`config.mk`:
```
export PLATFORM = ihp-sg13g2
export DESIGN_NAME = event_ts_unwrapper
export DESIGN_NICKNAME = d
export VERILOG_FILES = /design/src/rtl/lib_arbiter_pkg.sv /design/src/rtl/ts_skid_buffer.sv /design/src/rtl/event_ts_unwrapper.sv
export SDC_FILE = /design/constraint.sdc
export NUM_CORES = 1
export LEC_CHECK = 0
export CAP_MARGIN = 20
export CORE_MARGIN = 20
export CORE_UTILIZATION = 46
export DETAILED_ROUTE_END_ITERATION = 10
export DONT_BUFFER_PORTS = 1
export GPL_TIMING_DRIVEN = 0
export MAX_ROUTING_LAYER = Metal4
export PLACE_DENSITY = 0.68
export SYNTH_ARGS = -nofsm -noshare
export SYNTH_HDL_FRONTEND = slang
export SYNTH_SLANG_ARGS = --single-unit
export TNS_END_PERCENT = 20
```
`constraint.sdc`:
```
create_clock -name clk_i -period 1.7 [get_ports clk_i]
set_input_delay 0.17 -clock clk_i [delete_from_list [all_inputs] [get_ports clk_i]]
set_output_delay 0.17 -clock clk_i [all_outputs]
set_load 0.01 [all_outputs]
```
`src/rtl/lib_arbiter_pkg.sv`:
```
// lib_arbiter_pkg: shared widths, extended-timestamp type and unwrapper state encoding
package lib_arbiter_pkg;

    localparam int SIZE            = 8;
    localparam int EPOCH_W_DEFAULT = 8;

    typedef logic [SIZE+EPOCH_W_DEFAULT-1:0] ext_ts_t;

    typedef enum logic {NO_REF, RUN} unwrap_state_e;

endpackage

```
`src/rtl/ts_skid_buffer.sv`:
```
// ts_skid_buffer: 2-entry valid/ready buffer with a registered input ready
//   clk_i, reset_i           clock, asynchronous active-high reset
//   in_data_i/in_valid_i     upstream payload and valid
//   in_ready_o               registered ready, low while the skid entry is occupied
//   out_data_o/out_valid_o   output register payload and valid
//   out_ready_i              downstream accept
//   fresh_o                  high the first cycle a new entry sits in the output register
module ts_skid_buffer #(
    parameter int W = 8
) (
    input  logic         clk_i,
    input  logic         reset_i,
    input  logic [W-1:0] in_data_i,
    input  logic         in_valid_i,
    output logic         in_ready_o,
    output logic [W-1:0] out_data_o,
    output logic         out_valid_o,
    input  logic         out_ready_i,
    output logic         fresh_o
);

    logic [W-1:0] out_data_q, out_data_d, skid_data_q, skid_data_d;
    logic         out_valid_q, out_valid_d, skid_valid_q, skid_valid_d;
    logic         ready_q, fresh_q, fresh_d, push, load;

    // load: the output register is empty or is being emptied this cycle
    always_comb begin
        push         = in_valid_i && ready_q;
        load         = !out_valid_q || out_ready_i;
        out_valid_d  = load ? (skid_valid_q || push) : out_valid_q;
        out_data_d   = !load ? out_data_q : skid_valid_q ? skid_data_q : push ? in_data_i : out_data_q;
        skid_valid_d = skid_valid_q ? !load : (push && !load);
        skid_data_d  = (push && !load) ? in_data_i : skid_data_q;
        fresh_d      = load && (skid_valid_q || push);
    end

    // ready resets low and rises on the first clock after reset
    always_ff @(posedge clk_i or posedge reset_i) begin
        if (reset_i) begin
            out_data_q   <= '0;
            out_valid_q  <= 1'b0;
            skid_data_q  <= '0;
            skid_valid_q <= 1'b0;
            ready_q      <= 1'b0;
            fresh_q      <= 1'b0;
        end else begin
            out_data_q   <= out_data_d;
            out_valid_q  <= out_valid_d;
            skid_data_q  <= skid_data_d;
            skid_valid_q <= skid_valid_d;
            ready_q      <= !skid_valid_d;
            fresh_q      <= fresh_d;
        end
    end

    assign in_ready_o  = ready_q;
    assign out_data_o  = out_data_q;
    assign out_valid_o = out_valid_q;
    assign fresh_o     = fresh_q;

endmodule

```
`src/rtl/event_ts_unwrapper.sv`:
```
// event_ts_unwrapper: extends wrapped SIZE-bit event timestamps with an epoch counter
//   clk_i, reset_i           clock, asynchronous active-high reset
//   ts_i/ts_valid_i          wrapped timestamp in, valid
//   ts_ready_o               registered ready
//   ext_ts_o/ext_valid_o     {epoch, ts} out, valid
//   ext_ready_i              downstream accept
//   wrap_o                   pulse when an entry that advanced the epoch reaches the output
//   order_err_o/epoch_ovf_o  sticky out-of-order and epoch-overflow flags
//   clr_err_i                synchronous clear of both sticky flags (a same-cycle set wins)
module event_ts_unwrapper
    import lib_arbiter_pkg::*;
#(
    parameter int EPOCH_W = EPOCH_W_DEFAULT
) (
    input  logic                    clk_i,
    input  logic                    reset_i,
    input  logic [SIZE-1:0]         ts_i,
    input  logic                    ts_valid_i,
    output logic                    ts_ready_o,
    output logic [SIZE+EPOCH_W-1:0] ext_ts_o,
    output logic                    ext_valid_o,
    input  logic                    ext_ready_i,
    output logic                    wrap_o,
    output logic                    order_err_o,
    output logic                    epoch_ovf_o,
    input  logic                    clr_err_i
);

    localparam int EW = SIZE + EPOCH_W;

    unwrap_state_e      state_q, state_d;
    logic [EPOCH_W-1:0] epoch_q, epoch_d, epoch_inc;
    logic [SIZE-1:0]    last_ts_q, last_ts_d, diff;
    logic               order_err_q, order_err_d, epoch_ovf_q, epoch_ovf_d;
    logic               push, behind, is_wrap, is_ooo, fresh;
    logic [EW:0]        in_data, out_data;

    // A step backwards of at least half the range is a wrap; a shorter one is a late event
    always_comb begin
        push        = ts_valid_i && ts_ready_o;
        diff        = last_ts_q - ts_i;
        behind      = (state_q == RUN) && (ts_i < last_ts_q);
        is_wrap     = behind && diff[SIZE-1];
        is_ooo      = behind && !diff[SIZE-1];
        epoch_inc   = epoch_q + EPOCH_W'(1);
        state_d     = push ? RUN : state_q;
        epoch_d     = (push && is_wrap) ? epoch_inc : epoch_q;
        last_ts_d   = (push && !is_ooo) ? ts_i : last_ts_q;
        order_err_d = (push && is_ooo) || (order_err_q && !clr_err_i);
        epoch_ovf_d = (push && is_wrap && (&epoch_q)) || (epoch_ovf_q && !clr_err_i);
        in_data     = {(is_wrap ? epoch_inc : epoch_q), ts_i, is_wrap};
    end

    always_ff @(posedge clk_i or posedge reset_i) begin
        if (reset_i) begin
            state_q     <= NO_REF;
            epoch_q     <= '0;
            last_ts_q   <= '0;
            order_err_q <= 1'b0;
            epoch_ovf_q <= 1'b0;
        end else begin
            state_q     <= state_d;
            epoch_q     <= epoch_d;
            last_ts_q   <= last_ts_d;
            order_err_q <= order_err_d;
            epoch_ovf_q <= epoch_ovf_d;
        end
    end

    ts_skid_buffer #(.W(EW + 1)) u_buf (
        .clk_i      (clk_i),
        .reset_i    (reset_i),
        .in_data_i  (in_data),
        .in_valid_i (ts_valid_i),
        .in_ready_o (ts_ready_o),
        .out_data_o (out_data),
        .out_valid_o(ext_valid_o),
        .out_ready_i(ext_ready_i),
        .fresh_o    (fresh)
    );

    assign ext_ts_o    = out_data[EW:1];
    assign wrap_o      = fresh && out_data[0];
    assign order_err_o = order_err_q;
    assign epoch_ovf_o = epoch_ovf_q;

endmodule

```
==> flow_summary.ini <==
[status]
status = finished with violations
failed_checks = negative hold slack, max-fanout violations

[routing]
post_drt_wl_per_cell_um = 25.5
drt-pass1-iter-count = 4
wirelength_um = 8660
vias = 2028
ant_nets = 0
viasPerCell = 5.96
drt_drc_violations_left = 0
drt_iter0_drc = 79

[layout]
instances_no_fill = 340
num_antenna_cells = 0
drive_gt1_share_pct = 6.18
fin_nets = 348
utilization_pct = 54.2
syn2layout_area_growth_pct = 14.2

[setup_path]
endpoint_kind = flip-flop
crit_arrival_ns = 1.79
crit_required_ns = 1.91
critical_path_class = reg -> reg
crit_fanout = 8
cp-start-kind = flip-flop

[sta]
slew_headroom_pct = 77.3
fin_skew_ns = 0.00554
drv_slew = 0
drv_fanout = 1
fin_crit_sh_pct = 92.8
whs_ns = -0.000487
period_minus_slack_ns = 1.58
rsz0062_at_grt = yes
fmaxAchievable_mhz = 634
hold_viol = 1
setup_violations = 0
setup_tns_ns = 0
worst_slew_pin_slew_ns = 0.569

[clock_network]
post-cts-setup-buffer-count = 0
cts_htree_levels = 4
clockBufferDepth = 2
root_buffer = buf_4
cts.clk_slew.worst_paths_ns = 0.03
cts_buffers = 17
cts_sinks = 57
clkLatencyLatePin_ns = 0.33
cts_tree = done

[hold_path]
hp-class = in -> reg

[logic_synthesis]
synth_seq_cells = 57
seq_area_frac_synth_pct = 55.1
syn_inst = 289
synth_top_area_share_pct = 55.1
syn_area_per_cell_um2 = 17.5
yosysMostFrequentCell = dfrbpq_1
ys_types = 25
ys_warn_count = 1
syn-num-nets = 302
ys.flop_type = dfrbpq_1
mappedNetlistArea_um2 = 5070
synth_commonest_cells = dfrbpq_1, a21oi_1, o21ai_1
synthTopCellsByArea = dfrbpq_1, mux2_1, a21oi_1, o21ai_1, xnor2_1
synth_top_cell_by_area = dfrbpq_1

[floorplanning]
taps = 0
die_x_um = 145
boundaryPins = 34
die_h_um = 145
core.rowCount = 27
initial_core_util_pct = 47.4
core_um2 = 10700
die-area_um2 = 21000

[grt]
antenna_found_initial = 0
gr-usage-all-layers_pct = 8.35
grt_pass1_vias = 2255
grt_max_degree = 17
grt.overflow.total = 0
grt_pass1_wl_um = 14000

[placement]
place_inst = 306
gp_congestion = 0.616
port_buffers = 0
hpwlAfterDp_um = 6220

[run]
maxCapViolCount = 0

[power_and_ir_drop]
leakage_nw = 341
vdd_drop_max_uv = 6210
powerDensity_nw_per_um2 = 763
==> cell usage in the layout (no fill, tap or decap) <==
master         netlist  final
dfrbpq_1            57     57
buf_1               23     39
o21ai_1             27     27
a21oi_1             27     27
nand2_1             22     22
nor2_1              20     20
nand2b_1            17     17
inv_1                9     16
buf_8                0     16
mux2_1              15     15
and2_1              14     14
xor2_1              12     12
xnor2_1             12     12
dlygate4sd3_1        0     10
nor3_1               9      9
nor2b_1              8      8
nor4_1               3      3
a221oi_1             2      2
buf_2                1      2
buf_4                1      2
nand3_1              2      2
nand3b_1             2      2
a21o_1               2      2
and3_1               1      1
and4_1               1      1
a21oi_2              1      1
a22oi_1              1      1
==> layout make-up <==
cell class / count / area (µm²)
buffer: 25 / 191
clock buffer: 17 / 392
clock inverter: 7 / 38.1
fill: 582 / 4900
inverter: 9 / 49.0
multi-input combinational: 198 / 2030
sequential: 57 / 2790
timing repair buffer: 27 / 288
==> where the power goes <==
group	total (mW)	internal, mW	switching, mW
clock network	1.11	0.720	0.394
logic	0.827	0.415	0.412
registers	2.47	2.31	0.165
==> what timing repair did <==
item,CTS,global route
endpoints found under the hold margin,21,1
endpoints found under the setup margin,0,8
hold buffers,9,1
gates resized for setup,0,1
==> metrics by stage <==
step           setup WS [ns]  power (mW)  instance area [µm²]
2_1_floorplan          0.323        3.11                 5070
3_3_place_gp         -0.0499        3.27                 5070
3_5_place_dp           0.106        3.30                 5190
4_1_cts               0.0973        4.44                 5770
5_1_grt              -0.0114        4.63                 5780
6_report               0.122        4.41                 5780
==> metal layers <==
| layer | share of wire (%) | routed length, µm | track usage, % | vias to the layer above |
|---|---|---|---|---|
| Metal1 | - | - | - | 1100 |
| Metal2 | 50 | 4330 | 14.0 | 915 |
| Metal3 | 49 | 4280 | 10.4 | 13 |
| Metal4 | 0.54 | 47 | 0 | 0 |
| Metal5 | 0 | 0 | - | - |
==> logic make-up (layout without fill, tap and decap cells) <==
group                     count (synthesis)  after routing  synth area share, %
and+or+nand+nor                          99             99                 16.7
AOI/OAI and AO/OA                        60             60                 11.2
DFF                                      57             57                 55.1
buffers and inverters                    34             85                 4.73
muxes                                    15             15                 5.37
xor gates and xnor gates                 24             24                 6.88
==> path summary, 6_finish.rpt <==
| check | to | slack (ns) | cells past startpoint | startpoint |
|---|---|---|---|---|
| worst max-delay path | epoch_q[1] | 0.12 | 10 | last_ts_q[1] |
| worst min-delay path | u_buf.out_data_o[2] | -0.0005 | 2 | ts_i[1] |
| worst max register to register | epoch_q[1] | 0.12 | 10 | last_ts_q[1] |
| worst min register to register | u_buf.skid_data_q[16] | 0.28 | 2 | u_buf.skid_data_q[16] |
| max in group asynchronous | u_buf.out_data_o[12] | 1.05 | 4 | reset_i |
| min in group asynchronous | epoch_q[3] | 0.16 | 2 | reset_i |
==> registers in the layout (all words and copies together) (netlist names) <==
name,count
u_buf.fresh_o,1
u_buf.skid_valid_q,1
order_err_o,1
epoch_q,8
state_q,1
last_ts_q,8
epoch_ovf_o,1
u_buf.skid_data_q,17
u_buf.in_ready_o,1
u_buf.out_valid_o,1
u_buf.out_data_o,17
==> critical path, stage by stage, from the launching register on <==
cell and delay [ns]:
dfrbpq_1 0.21, nor2b_1 0.14, o21ai_1 0.08, a221oi_1 0.14
a221oi_1 0.13, buf_2 0.14, buf_4 0.09, buf_2 0.11
nor3_1 0.21, nand2_1 0.11, xnor2_1 0.11
Power figures use the tool's default switching activity.
